$ cat config.mk
export PLATFORM = ihp-sg13g2
export DESIGN_NAME = osc_freq_monitor
export DESIGN_NICKNAME = d
export VERILOG_FILES = /design/src/rtl/osc_freq_monitor.sv
export SDC_FILE = /design/constraint.sdc
export NUM_CORES = 1
export LEC_CHECK = 0
export BUFFER_PORTS_ARGS = -buffer_cell sg13g2_buf_2
export CAP_MARGIN = 30
export CORE_MARGIN = 20
export CORE_UTILIZATION = 50
export DETAILED_ROUTE_END_ITERATION = 16
export PLACE_DENSITY = 0.8
export SLEW_MARGIN = 20
export SYNTH_ARGS = -nofsm -noshare
export SYNTH_HDL_FRONTEND = slang
export SYNTH_SLANG_ARGS = --single-unit
$ cat constraint.sdc
create_clock -name CLK -period 3.3 [get_ports CLK]
set_input_delay 0.33 -clock CLK [delete_from_list [all_inputs] [get_ports CLK]]
set_output_delay 0.33 -clock CLK [all_outputs]
set_load 0.03 [all_outputs]
$ cat src/rtl/osc_freq_monitor.sv
// Multi-channel oscillator frequency monitor: counts synchronised toggle edges over a fixed
// gate window and checks each count against per-channel runtime limits.
module osc_freq_monitor #(
    parameter int unsigned NUM_CH      = 3,
    parameter int unsigned CNT_W       = 16,
    parameter int unsigned GATE_CYCLES = 50000,
    parameter int unsigned SYNC_STAGES = 2
) (
    input  logic                    CLK,
    input  logic                    RESET,
    input  logic                    EN,
    input  logic                    CLEAR,
    input  logic [NUM_CH-1:0]       TOGGLE_IN,
    input  logic [NUM_CH*CNT_W-1:0] LIMIT_LO,
    input  logic [NUM_CH*CNT_W-1:0] LIMIT_HI,
    output logic [NUM_CH*CNT_W-1:0] COUNT_OUT,
    output logic                    VALID,
    output logic [NUM_CH-1:0]       FAIL,
    output logic                    OK,
    output logic                    BUSY
);

    localparam int unsigned GATE_W = (GATE_CYCLES > 1) ? $clog2(GATE_CYCLES) : 1;
    localparam logic [GATE_W-1:0] GATE_LAST = GATE_W'(GATE_CYCLES - 1);
    localparam logic [CNT_W-1:0] CNT_MAX = '1;

    typedef enum logic [1:0] {
        StIdle,
        StMeasure,
        StLatch
    } state_e;

    state_e state_q, state_d;

    logic [GATE_W-1:0]                  gate_q, gate_d;
    logic [NUM_CH-1:0][CNT_W-1:0]       cnt_q, cnt_d;
    logic [NUM_CH-1:0][CNT_W-1:0]       count_out_q, count_out_d;
    logic [SYNC_STAGES-1:0][NUM_CH-1:0] sync_q, sync_d;
    logic [NUM_CH-1:0]                  hist_q, hist_d;
    logic [NUM_CH-1:0]                  fail_q, fail_d;
    logic                               valid_q, valid_d;
    logic                               ok_q, ok_d;
    logic                               busy_q, busy_d;

    logic [NUM_CH-1:0][CNT_W-1:0]       lim_lo, lim_hi;
    logic [NUM_CH-1:0]                  edge_det;
    logic [NUM_CH-1:0]                  pass;

    assign lim_lo = LIMIT_LO;
    assign lim_hi = LIMIT_HI;

    // Edge = output of the last synchroniser stage differing from its history copy.
    assign edge_det = sync_q[SYNC_STAGES-1] ^ hist_q;

    always_comb begin
        sync_d[0] = TOGGLE_IN;
        for (int unsigned s = 1; s < SYNC_STAGES; s++) begin
            sync_d[s] = sync_q[s-1];
        end
        hist_d = sync_q[SYNC_STAGES-1];
    end

    // Inclusive unsigned window; LO > HI can never pass.
    always_comb begin
        for (int unsigned i = 0; i < NUM_CH; i++) begin
            pass[i] = (cnt_q[i] >= lim_lo[i]) && (cnt_q[i] <= lim_hi[i]);
        end
    end

    always_comb begin
        state_d     = state_q;
        gate_d      = gate_q;
        cnt_d       = cnt_q;
        count_out_d = count_out_q;
        ok_d        = ok_q;
        valid_d     = 1'b0;
        fail_d      = CLEAR ? '0 : fail_q;

        unique case (state_q)
            StIdle: begin
                if (EN) begin
                    state_d = StMeasure;
                    gate_d  = '0;
                    cnt_d   = '0;
                end
            end
            StMeasure: begin
                if (!EN) begin
                    state_d = StIdle;
                end else begin
                    gate_d = gate_q + GATE_W'(1);
                    for (int unsigned i = 0; i < NUM_CH; i++) begin
                        if (edge_det[i] && (cnt_q[i] != CNT_MAX)) begin
                            cnt_d[i] = cnt_q[i] + CNT_W'(1);
                        end
                    end
                    if (gate_q == GATE_LAST) begin
                        state_d = StLatch;
                    end
                end
            end
            StLatch: begin
                count_out_d = cnt_q;
                ok_d        = &pass;
                fail_d      = fail_d | ~pass;
                valid_d     = 1'b1;
                if (EN) begin
                    state_d = StMeasure;
                    gate_d  = '0;
                    cnt_d   = '0;
                end else begin
                    state_d = StIdle;
                end
            end
            default: begin
                state_d = StIdle;
            end
        endcase

        busy_d = (state_d != StIdle);
    end

    always_ff @(posedge CLK) begin
        if (RESET) begin
            state_q     <= StIdle;
            gate_q      <= '0;
            cnt_q       <= '0;
            count_out_q <= '0;
            sync_q      <= '0;
            hist_q      <= '0;
            fail_q      <= '0;
            valid_q     <= 1'b0;
            ok_q        <= 1'b0;
            busy_q      <= 1'b0;
        end else begin
            state_q     <= state_d;
            gate_q      <= gate_d;
            cnt_q       <= cnt_d;
            count_out_q <= count_out_d;
            sync_q      <= sync_d;
            hist_q      <= hist_d;
            fail_q      <= fail_d;
            valid_q     <= valid_d;
            ok_q        <= ok_d;
            busy_q      <= busy_d;
        end
    end

    assign COUNT_OUT = count_out_q;
    assign VALID     = valid_q;
    assign FAIL      = fail_q;
    assign OK        = ok_q;
    assign BUSY      = busy_q;

endmodule

After elaboration in Yosys (flattened, before gate mapping). Cells that the tools add are included.

Bits in registers: 129. Input bits: 103. Output and inout bits: 54. Logic and storage cells: 71.

Add/subtract/negate cells: 4. $lt $le $gt $ge: 6. Equality and inequality tests: 11. Mux-type cells: 17. Bitwise operators: 3. Reductions and logical operators: 15.

Operators by type and width (count): 48-bit 2-to-1 mux (2); 48-bit one-hot mux with 2 select lines (1); 16-bit 2-to-1 mux (5); 16-bit by 1-bit adder with 16-bit output (second input constant) (4); 16-bit greater-or-equal comparator (3); 16-bit less-or-equal comparator (3); 16-bit != test (second input constant) (3); 16-bit one-hot mux with 2 select lines (1); 16-bit equality test (second input constant) (1); 4-bit AND reduction (3); 2-bit != test (second input constant) (4); 1-bit logical AND (6); 2-bit 2-to-1 mux (3); 3-bit 2-to-1 mux (2); 2-bit one-hot mux with 3 select lines (1); 3-bit AND reduction (2); 2-bit nonzero test (2); 3-bit inverter (1); 3-bit OR (1); 3-bit bitwise XOR (1); 2-bit by 1-bit equality test with 1-bit output (second input constant) (1); 2-bit equality test (second input constant) (1); 2-bit logical NOT (1); 1-bit 2-to-1 mux (2); other kinds (2) (2).

Depth between registers and ports, before layout. Gate-level depths: netlist of the first run.

Depth in word-level cells: 5. Gate-level depth with buffers: 11. Depth with buffers taken out: 8.

Worst setup path before layout of the first run. No wires, ideal clock.

Path kind: register to register. From: reg cnt_q[2] (netlist bit). To: reg cnt_q[12] (netlist bit). Library setup time: 127 ps. Arrival: 1386 ps. Required time: 3173 ps. Slack: 1786 ps. Cell stages (with the launch flop): 11. Buffers on the path: 2. Period minus slack after synthesis: 1514 ps. Cells stage by stage: dfrbpq_1 -> buf_8 -> nand3_1 -> nor4_2 -> nand4_1 -> nor3_2 -> nor2b_1 -> nor2_2 -> buf_8 -> o21ai_1 -> a21oi_2.

Word-level cells in the longest chain between the ends: 4. Elaborated cells between the ends (all ways): 8. Those cells by class: 1 x add/sub; 2 x eq/ne; 3 x mux; 2 x reduce/logical.

RTL lines: start, declared (RTL line 36) `logic [NUM_CH-1:0][CNT_W-1:0] cnt_q, cnt_d;`; start signal, assigned (RTL line 138) `cnt_q <= cnt_d;`; 16-bit by 1-bit adder with 16-bit output / 16-bit != test (equally long branches) (RTL line 94, 93); 16-bit 2-to-1 mux / 1-bit logical AND (equally long branches) (RTL line 93) `if (edge_det[i] && (cnt_q[i] != CNT_MAX)) begin`; 48-bit 2-to-1 mux / 2-bit != test (equally long branches); 48-bit one-hot mux with 2 select lines / 4-bit AND reduction (equally long branches).

Parallel ways exist; a longest one is shown, timed or not. The select of a mux whose other input is x is not followed. A chain may end at the register's enable or synchronous reset.

Worst setup path in the final report of the first run.
From: reg state_q[0]. To: reg cnt_q[2] (netlist bit).

Word-level cells in the longest chain between the ends: 4. Elaborated cells between the ends (all ways): 10. Those cells by class: 5 x eq/ne; 1 x mux; 4 x reduce/logical.

RTL lines: start, declared (RTL line 33) `state_e state_q, state_d;`; start signal, assigned (RTL line 125) `state_q <= StIdle;`; start signal, assigned (RTL line 136) `state_q <= state_d;`; 2-bit equality test / 2-bit logical NOT (equally long branches) (RTL line 79) `unique case (state_q)`; 2-bit OR reduction (no source line); 2-bit by 1-bit != test with 1-bit output (no source line) / 2-bit nonzero test (equally long branches); 4-bit AND reduction (no source line).

Parallel ways exist; a longest one is shown, timed or not.

==> flow_metrics.tcl, run 1 <==
set metrics [dict create \
    max_clock_freq_mhz 537.6 \
    area_growth_pct 24.21 \
    hp-start "TOGGLE_IN[0]" \
    antenna_left 0 \
    clock_sink_count 129 \
    skew_ps 10.34 \
    netlist_area_um2 14970 \
    final_layout_size_suffix_gt1_share_pct 15.75 \
    seqPwrFrac_pct 48.9 \
    dp_cells 1353 \
    critPathArrivalTime_ps 2090 \
    whs_endpoint "sync_d[3]$_SDFF_PP0_" \
    die_h_um 213.0 \
    place_ws_ps 1463 \
    path_max_fanout 8 \
    hpwl_um 26440 \
    outcome "complete, but fails checks" \
    grt_pass1_vias 8173 \
    final_cells 1403 \
    numPortBuffers 156 \
    clk_latency_ps 370 \
    grt_pass1_wl_um 52320 \
    end_kind "flip-flop" \
    placed_area_um2 17080 \
    cts_tree "done" \
    fin_area_um2 18590 \
    crit_required_ps 3530 \
    die_w_um 213.0 \
    num_vias 8267 \
    synth_cell_type_count 33 \
    rrSetupSlack_ps 1440 \
    cts.clk_slew.worst_paths_ps 20 \
    maxCapViolCount 0 \
    globalRouteTotalUtil_pct 9.738 \
    routabilityCongestion 0.5447 \
    cts_hold_buf 0 \
    synthFlopType "dfrbpq_1" \
    rsz0062_at_grt "false" \
    critPathLaunchType "flip-flop" \
    cts_buffer_depth 3 \
    core.rowCount 45 \
    final_util_pct 63.25 \
    overflow 0 \
    vias_per_cell 5.892 \
    power_density_nw_per_um2 234.0 \
    wl_per_cell_um 23.90 \
    hold_path_depth 2 \
    failed_checks "fanout limit" \
    die_area_um2 45380 \
    synthTopCellsByArea "dfrbpq_1, a21oi_1, nand2_1" \
    irDropWorstVdd_mv 2.363 \
    hold_violations 0 \
    yosysSeqAreaShare_pct 42.22 \
    worstMarginPinSlew_ps 400.4 \
    grt_max_degree 17 \
    yosysTopAreaCellShare_pct 42.22 \
    pwr-share-clk_pct 46.7 \
    relSlewSlack_pct 84.03 \
    critical_path_class "reg2reg" \
    p_leak_nw 766.7 \
    tns_ps 0 \
    n_tap_cell 0 \
    nets 1507 \
    setup_viol 0 \
    cts_setup_buffers 0 \
    wl_metal2_um 17920 \
    p_sw_uw 710.8 \
    syn_inst 1088 \
    ff2ff_path_depth 7 \
    antenna_found_initial 0 \
    p_comb_share_pct 4.3 \
    cts-root-buf "buf_8" \
    pin_count 157 \
    drt_first_pass_iters 5 \
    regToRegStartpoint "state_q[0]$_SDFF_PP0_" \
    n_antenna_cell 0 \
    timing.hold.ws_ps 117.8 \
    post_cts_resized 0 \
    sw_frac_of_total_pct 16.34 \
    drt_wl_total_um 33530 \
    drv_slew 0 \
    p_int_mw 3.638 \
    avgSynthCellArea_um2 13.76 \
    dr_wl_metal4_um 939 \
    cts_buffers 49 \
    dr_wl_metal3_um 14640 \
    drv_fanout 1 \
    drt_iter0_drc 435 \
    initial_core_util_pct 50.93 \
    htree_num_levels 5 \
    period_share_pct 56.37 \
    worst_hold_path_type "in2reg" \
    drc 0 \
    reg2reg_to "cnt_q[2]$_SDFFE_PP0P_" \
    post-route-min-period_ps 1860 \
    synth.ff_latch_count 129 \
    fill_cells 1583 \
    yosysWarnings 1 \
    power_mw 4.350 \
    setup_ws_ps 1440 \
    synth_top_cell_by_area "dfrbpq_1" \
    coreArea_um2 29390 \
]
worst max-delay path, stage by stage (launching register included):
cell      delay, ps
dfrbpq_1        240
nor2b_1         390
buf_1           260
nand2_1         130
nor2_1          260
buf_1           200
nand4_1         160
a21oi_1         100
area by class of cell:
class / instances / area [um2] / share of cell area [%]
Multi-Input combinational cell: 811 / 7584 / 40.79
Sequential cell: 129 / 6320 / 33.99
Timing Repair Buffer: 228 / 1938 / 10.42
Clock buffer: 49 / 1504 / 8.090
Tie cell: 129 / 936.2 / 5.036
Inverter: 56 / 304.8 / 1.639
Clock inverter: 1 / 5.443 / 0.02928
power by group through the flow:
stage          combinational, mW  sequential (mW)  clock (mW)
2_1_floorplan              0.107             2.14           0
3_3_place_gp               0.179             2.15           0
3_5_place_dp               0.182             2.15           0
4_1_cts                    0.183             2.13        2.05
5_1_grt                    0.207             2.13        2.13
6_report                   0.187             2.13        2.03
kinds of logic after synthesis:
group	after synthesis	share of synthesized area, %
other cells	1	0.04849
simple gates	519	30.51
flops	129	42.22
buf+inv	147	7.067
compound gates	269	17.92
xor+xnor	23	2.230
registers in the layout, indices dropped and copies added, names as in the netlist:
signal	count
gate_q	16
OK	1
state_q	2
sync_d	3
COUNT_OUT	48
hist_q	3
VALID	1
FAIL	3
cnt_q	48
hist_d	3
BUSY	1
Yosys cell counts (8+ instances only):
master and count:
a21o_1 12, a21oi_1 118, a21oi_2 10, a221oi_1 20
a22oi_1 20, and2_1 11, and3_1 8, buf_1 76
buf_2 8, dfrbpq_1 129, inv_1 56, nand2_1 139
nand2b_1 70, nand3_1 27, nand3b_1 17, nand4_1 35
nor2_1 88, nor2b_1 63, nor3_1 25, nor4_1 17
o21ai_1 89, xnor2_1 12, xor2_1 11
layout by cell type (no fill, tap or decap), drive strengths merged, types with 8 or more instances in the layout:
cell	count
nor4	19
buf	277
a21o	12
tiehi	129
and3	8
o21ai	89
inv	57
a221oi	20
nor2	90
nand3b	17
nand4	35
nor3	27
dfrbpq	129
a22oi	20
and2	11
nand2	139
nand2b	70
nor2b	63
a21oi	128
xor2	11
nand3	27
xnor2	12
layer usage:
| metal | global-route usage, % | part of all wire, % |
|---|---|---|
| Metal5 | 0 | 0.095 |
| Metal4 | 0.02952 | 2.8 |
| Metal3 | 15.16 | 44 |
| Metal2 | 24.85 | 53 |
how the worst max path moves through the flow:
stage / from / endpoint
after floorplan: cnt_q[2]$_SDFFE_PP0P_ / cnt_q[12]$_SDFFE_PP0P_
after global placement: cnt_q[18]$_SDFFE_PP0P_ / cnt_q[24]$_SDFFE_PP0P_
after detailed placement: state_q[0]$_SDFF_PP0_ / cnt_q[2]$_SDFFE_PP0P_
after CTS: state_q[0]$_SDFF_PP0_ / cnt_q[2]$_SDFFE_PP0P_
after global routing: state_q[0]$_SDFF_PP0_ / cnt_q[2]$_SDFFE_PP0P_
final: state_q[0]$_SDFF_PP0_ / cnt_q[2]$_SDFFE_PP0P_
Note: power is estimated with default switching activity, not from simulation.
==> run 2: changes to the inputs <==
- PLACE_DENSITY: 0.8 -> 0.83
- clock period: 3.3 -> 1.7 ns (I/O delays scaled with it)
==> flow_metrics.tcl, run 2 (synthesized netlist as in run 1, its figures left out) <==
set metrics [dict create \
    hold_path_depth 3 \
    htree_num_levels 5 \
    n_tap_cell 0 \
    dp_cells 1377 \
    pin_count 157 \
    cp_slowest_cell "dfrbpq_1" \
    antenna_found_initial 0 \
    drv_slew 0 \
    grt_max_degree 17 \
    post-route-min-period_ps 1596 \
    drv_fanout 1 \
    failed_checks "fanout limit" \
    num_vias 8594 \
    max_clock_freq_mhz 626.5 \
    vias_per_cell 5.989 \
    dr_wl_metal4_um 1774 \
    drc 0 \
    wl_per_cell_um 24.33 \
    n_antenna_cell 0 \
    path_max_fanout 8 \
    coreArea_um2 29390 \
    die_w_um 213.0 \
    power_density_nw_per_um2 447.6 \
    final_cells 1435 \
    initial_core_util_pct 50.93 \
    worst_hold_path_type "in2reg" \
    grt_pass1_vias 8302 \
    overflow 0 \
    crit_required_ps 1950 \
    final_layout_size_suffix_gt1_share_pct 16.10 \
    drt_iter0_drc 506 \
    wl_metal2_um 18490 \
    numPortBuffers 156 \
    hold_violations 0 \
    layout_commonest_cell "buf_2" \
    crit_path_max_incr_delay_ps 270 \
    drt_first_pass_iters 4 \
    power_mw 8.467 \
    drt_wl_total_um 34920 \
    final_util_pct 64.36 \
    ff2ff_path_depth 8 \
    core.rowCount 45 \
    rrSetupSlack_ps 100 \
    setup_viol 0 \
    die_h_um 213.0 \
    nets 1539 \
    outcome "complete, but fails checks" \
    grt_pass1_wl_um 54350 \
    routabilityCongestion 0.5457 \
    skew_ps 4.557 \
    dr_wl_metal3_um 14620 \
    setup_ws_ps 103.8 \
    place_ws_ps 40.51 \
    antenna_left 0 \
    cts.clk_slew.worst_paths_ps 30 \
    maxCapViolCount 0 \
    cts-root-buf "buf_8" \
    end_kind "flip-flop" \
    clk_latency_ps 370 \
    cts_tree "done" \
    cts_buffer_depth 3 \
    worstMarginPinSlew_ps 471.9 \
    clock_sink_count 129 \
    tns_ps 0 \
    relSlewSlack_pct 81.18 \
    irDropWorstVdd_mv 6.828 \
    die_area_um2 45380 \
    area_growth_pct 26.39 \
    period_share_pct 93.89 \
    p_leak_nw 764.6 \
    layout_common_cells "buf_2, nand2_1, dfrbpq_1, tiehi, a21oi_1" \
    cp_cell_sequence "xnor2_1, and4_1, nor2b_1, nor2b_1, and4_1, o21ai_1, nor4_1, nand2b_1" \
    cts_buffers 49 \
    critPathLaunchType "flip-flop" \
    rsz0062_at_grt "false" \
    critPathArrivalTime_ps 1850 \
    globalRouteTotalUtil_pct 10.20 \
    critical_path_class "reg2reg" \
    hpwl_um 27100 \
]
==> run 2: critical path, delay by kind of cell (launching register included) <==
| kind | cells | cell delay, ps |
|---|---|---|
| flip-flops | 1 | 270 |
| XOR/XNOR | 1 | 130 |
| AO/OA/AOI/OAI | 1 | 100 |
| AND/OR/NAND/NOR | 6 | 970 |
==> run 2: final timing paths <==
path,end,startpoint
worst min-delay path,FAIL[1]$_SDFF_PP0_,CLEAR
worst max register to register,OK$_SDFFE_PP0P_,cnt_q[26]$_SDFFE_PP0P_
worst max-delay path,OK$_SDFFE_PP0P_,cnt_q[26]$_SDFFE_PP0P_
worst min register to register,hist_d[2]$_SDFF_PP0_,sync_d[5]$_SDFF_PP0_
==> run 2: power breakdown <==
| group | switching (mW) | internal, mW |
|---|---|---|
| sequential | 0.00505 | 4.13 |
| clock | 1.17 | 2.79 |
| combinational | 0.217 | 0.157 |
| total | 1.40 | 7.07 |
==> run 2: what timing repair did <==
item	CTS	global route
resized for setup	0	6
endpoints found under the hold margin	3	0
setup buffers	0	5
hold buffers	3	0
setup endpoints to repair	0	31
==> run 2: layer usage <==
metal   global-route usage (%)  part of all wire [%]  vias to the layer above
Metal4                  0.5019                   5.1                        4
Metal1                       -                     -                     4390
Metal3                   15.13                    42                      301
Metal2                   26.52                    53                     3899
Metal5                       0                  0.10                        -
==> run 2: area by class of cell <==
type | instances | area [um2]
Clock inverter | 1 | 5.443
Tie cell | 129 | 936.2
Timing Repair Buffer | 260 | 2235
Multi-Input combinational cell | 811 | 7613
Inverter | 56 | 304.8
Sequential cell | 129 | 6320
Fill cell | 1484 | 10470
Clock buffer | 49 | 1504
==> run 2: metrics by stage <==
stage / hold slack [ps] / area (um2)
floorplan: 246.4 / 15900
global placement: 247.6 / 17290
detailed placement: 247.8 / 17290
CTS: 32.78 / 18850
global route: 40.04 / 18920
finish: 52.79 / 18920
==> run 3: changes to the inputs <==
--- a/config.mk
+++ b/config.mk
@@ -9,3 +9,2 @@
 export CAP_MARGIN = 30
-export CORE_MARGIN = 20
 export CORE_UTILIZATION = 50
==> constraint.sdc (replaced) <==
create_clock -name CLK -period 1.7 [get_ports CLK]
set_input_delay 0.255 -clock CLK [delete_from_list [all_inputs] [get_ports CLK]]
set_output_delay 0.255 -clock CLK [all_outputs]
set_load 0.03 [all_outputs]
==> flow_metrics.tcl, run 3 (synthesized netlist as in run 1, its figures left out) <==
set metrics [dict create \
    wl_metal2_um 17990 \
    skew_ps 6.463 \
    hold_path_depth 2 \
    numPortBuffers 156 \
    drt_wl_total_um 34310 \
    relSlewSlack_pct 87.85 \
    irDropWorstVdd_mv 10.28 \
    startpoint "cnt_q[33]$_SDFFE_PP0P_" \
    critPathTopFamily "simple AND/OR/NAND/NOR gates" \
    path_buf_inv 2 \
    critPathArrivalTime_ps 1820 \
    crit_path_max_incr_delay_ps 240 \
    wl_per_cell_um 23.81 \
    crit_required_ps 1950 \
    die_w_um 208.0 \
    hpwl_um 26760 \
    layout_common_cells "buf_2, nand2_1, tiehi" \
    nets 1545 \
    initial_core_util_pct 51.07 \
    power_mw 8.439 \
    drt_iter0_drc 560 \
    core.rowCount 45 \
    sw_frac_of_total_pct 16.23 \
    regToRegStartpoint "cnt_q[33]$_SDFFE_PP0P_" \
    die_h_um 208.0 \
    routed.top_layer "Metal4" \
    worstMarginPinSlew_ps 304.7 \
    power_density_nw_per_um2 445.9 \
    cp_cell_sequence "buf_2, nand2b_1, nand4_1, or4_1, a21oi_1, nor4_1, buf_1, or4_1, nor4_1, nand2b_1" \
    htree_num_levels 5 \
    cts-root-buf "buf_8" \
    dr_wl_metal4_um 1753 \
    post-route-min-period_ps 1573 \
    grt_pass1_vias 8474 \
    path_depth 10 \
    antenna_left 0 \
    vias_per_cell 5.907 \
    die_area_um2 43270 \
    worst_hold_path_type "in2reg" \
    critPathLaunchType "flip-flop" \
    max_clock_freq_mhz 635.6 \
    globalRouteTotalUtil_pct 10.55 \
    grt_max_degree 17 \
    path_max_fanout 7 \
    clock_sink_count 129 \
    seqPwrFrac_pct 49.0 \
    hold_violations 0 \
    cp_slowest_cell "dfrbpq_1" \
    clk_latency_ps 370 \
    endpoint "OK$_SDFFE_PP0P_" \
    n_tap_cell 0 \
    num_vias 8512 \
    outcome "complete, but fails checks" \
    p_int_mw 7.069 \
    final_layout_size_suffix_gt1_share_pct 16.52 \
    pwr-share-clk_pct 46.6 \
    end_kind "flip-flop" \
    drc 0 \
    cts_tree "done" \
    setup_viol 0 \
    p_sw_mw 1.370 \
    layout_commonest_cell "buf_2" \
    critical_path_class "reg2reg" \
    cts.clk_slew.worst_paths_ps 20 \
    p_leak_nw 751.4 \
    drv_slew 0 \
    dr_wl_metal3_um 14570 \
    period_share_pct 92.54 \
    tns_ps 0 \
    routabilityCongestion 0.5349 \
    drt_first_pass_iters 5 \
    failed_checks "fanout limit" \
    antenna_found_initial 0 \
    ff2ff_path_depth 10 \
    overflow 0 \
    pin_count 157 \
    n_antenna_cell 0 \
    grt_pass1_wl_um 53700 \
    drv_fanout 1 \
    reg2reg_to "OK$_SDFFE_PP0P_" \
    maxCapViolCount 0 \
    p_comb_share_pct 4.4 \
    final_util_pct 64.57 \
    cts_hold_buf 0 \
    coreArea_um2 29310 \
    area_growth_pct 26.45 \
    cts_buffers 49 \
    rrSetupSlack_ps 130 \
    cts_buffer_depth 3 \
]
run 3: metal layers:
layer / vias to the layer above / global-route usage, %
Metal1: 4402 / -
Metal2: 3817 / 27.19
Metal3: 293 / 15.82
Metal4: 0 / 0.4304
Metal5: - / 0
run 3: worst min path at each step:
| stage | start | to | slack (ps) |
|---|---|---|---|
| floorplan | sync_d[3]$_SDFF_PP0_ | hist_d[0]$_SDFF_PP0_ | 250 |
| global route | TOGGLE_IN[1] | sync_d[4]$_SDFF_PP0_ | 10 |
| CTS | TOGGLE_IN[1] | sync_d[4]$_SDFF_PP0_ | 30 |
| global placement | sync_d[3]$_SDFF_PP0_ | hist_d[0]$_SDFF_PP0_ | 250 |
| detailed placement | sync_d[3]$_SDFF_PP0_ | hist_d[0]$_SDFF_PP0_ | 250 |
| finish | TOGGLE_IN[1] | sync_d[4]$_SDFF_PP0_ | 40 |
run 3: power by group through the flow:
stage               Clock [mW]  Combinational, mW  Sequential (mW)
global placement             0              0.353             4.16
detailed placement           0              0.359             4.16
floorplan                    0              0.208             4.16
finish                    3.93              0.373             4.13
CTS                       3.97              0.362             4.13
global route              4.13              0.414             4.13
run 3: what timing repair did:
| action | in CTS | in global routing |
|---|---|---|
| endpoints found under the setup margin | 0 | 29 |
| resized for setup | 0 | 9 |
| setup buffers | 0 | 4 |
run 3: layout make-up:
type	count	area, um2
clock inverter	1	5.443
clock buffer	49	1504
fill	1528	10380
multi-input combinational	811	7617
tie	129	936.2
timing repair buffer	266	2239
sequential	129	6321
inverter	56	304.8
run 3: stage by stage:
step / hold WS (ps) / setup slack [ps] / std cells / cell area (um2)
after floorplan: 246.4 / 186.3 / 1216 / 15900
after global placement: 248.2 / 65.61 / 1387 / 17350
after detailed placement: 252.2 / 29.84 / 1387 / 17350
after CTS: 27.15 / 73.93 / 1437 / 18860
after global routing: 13.90 / -13.75 / 1441 / 18930
final: 44.42 / 126.8 / 1441 / 18930
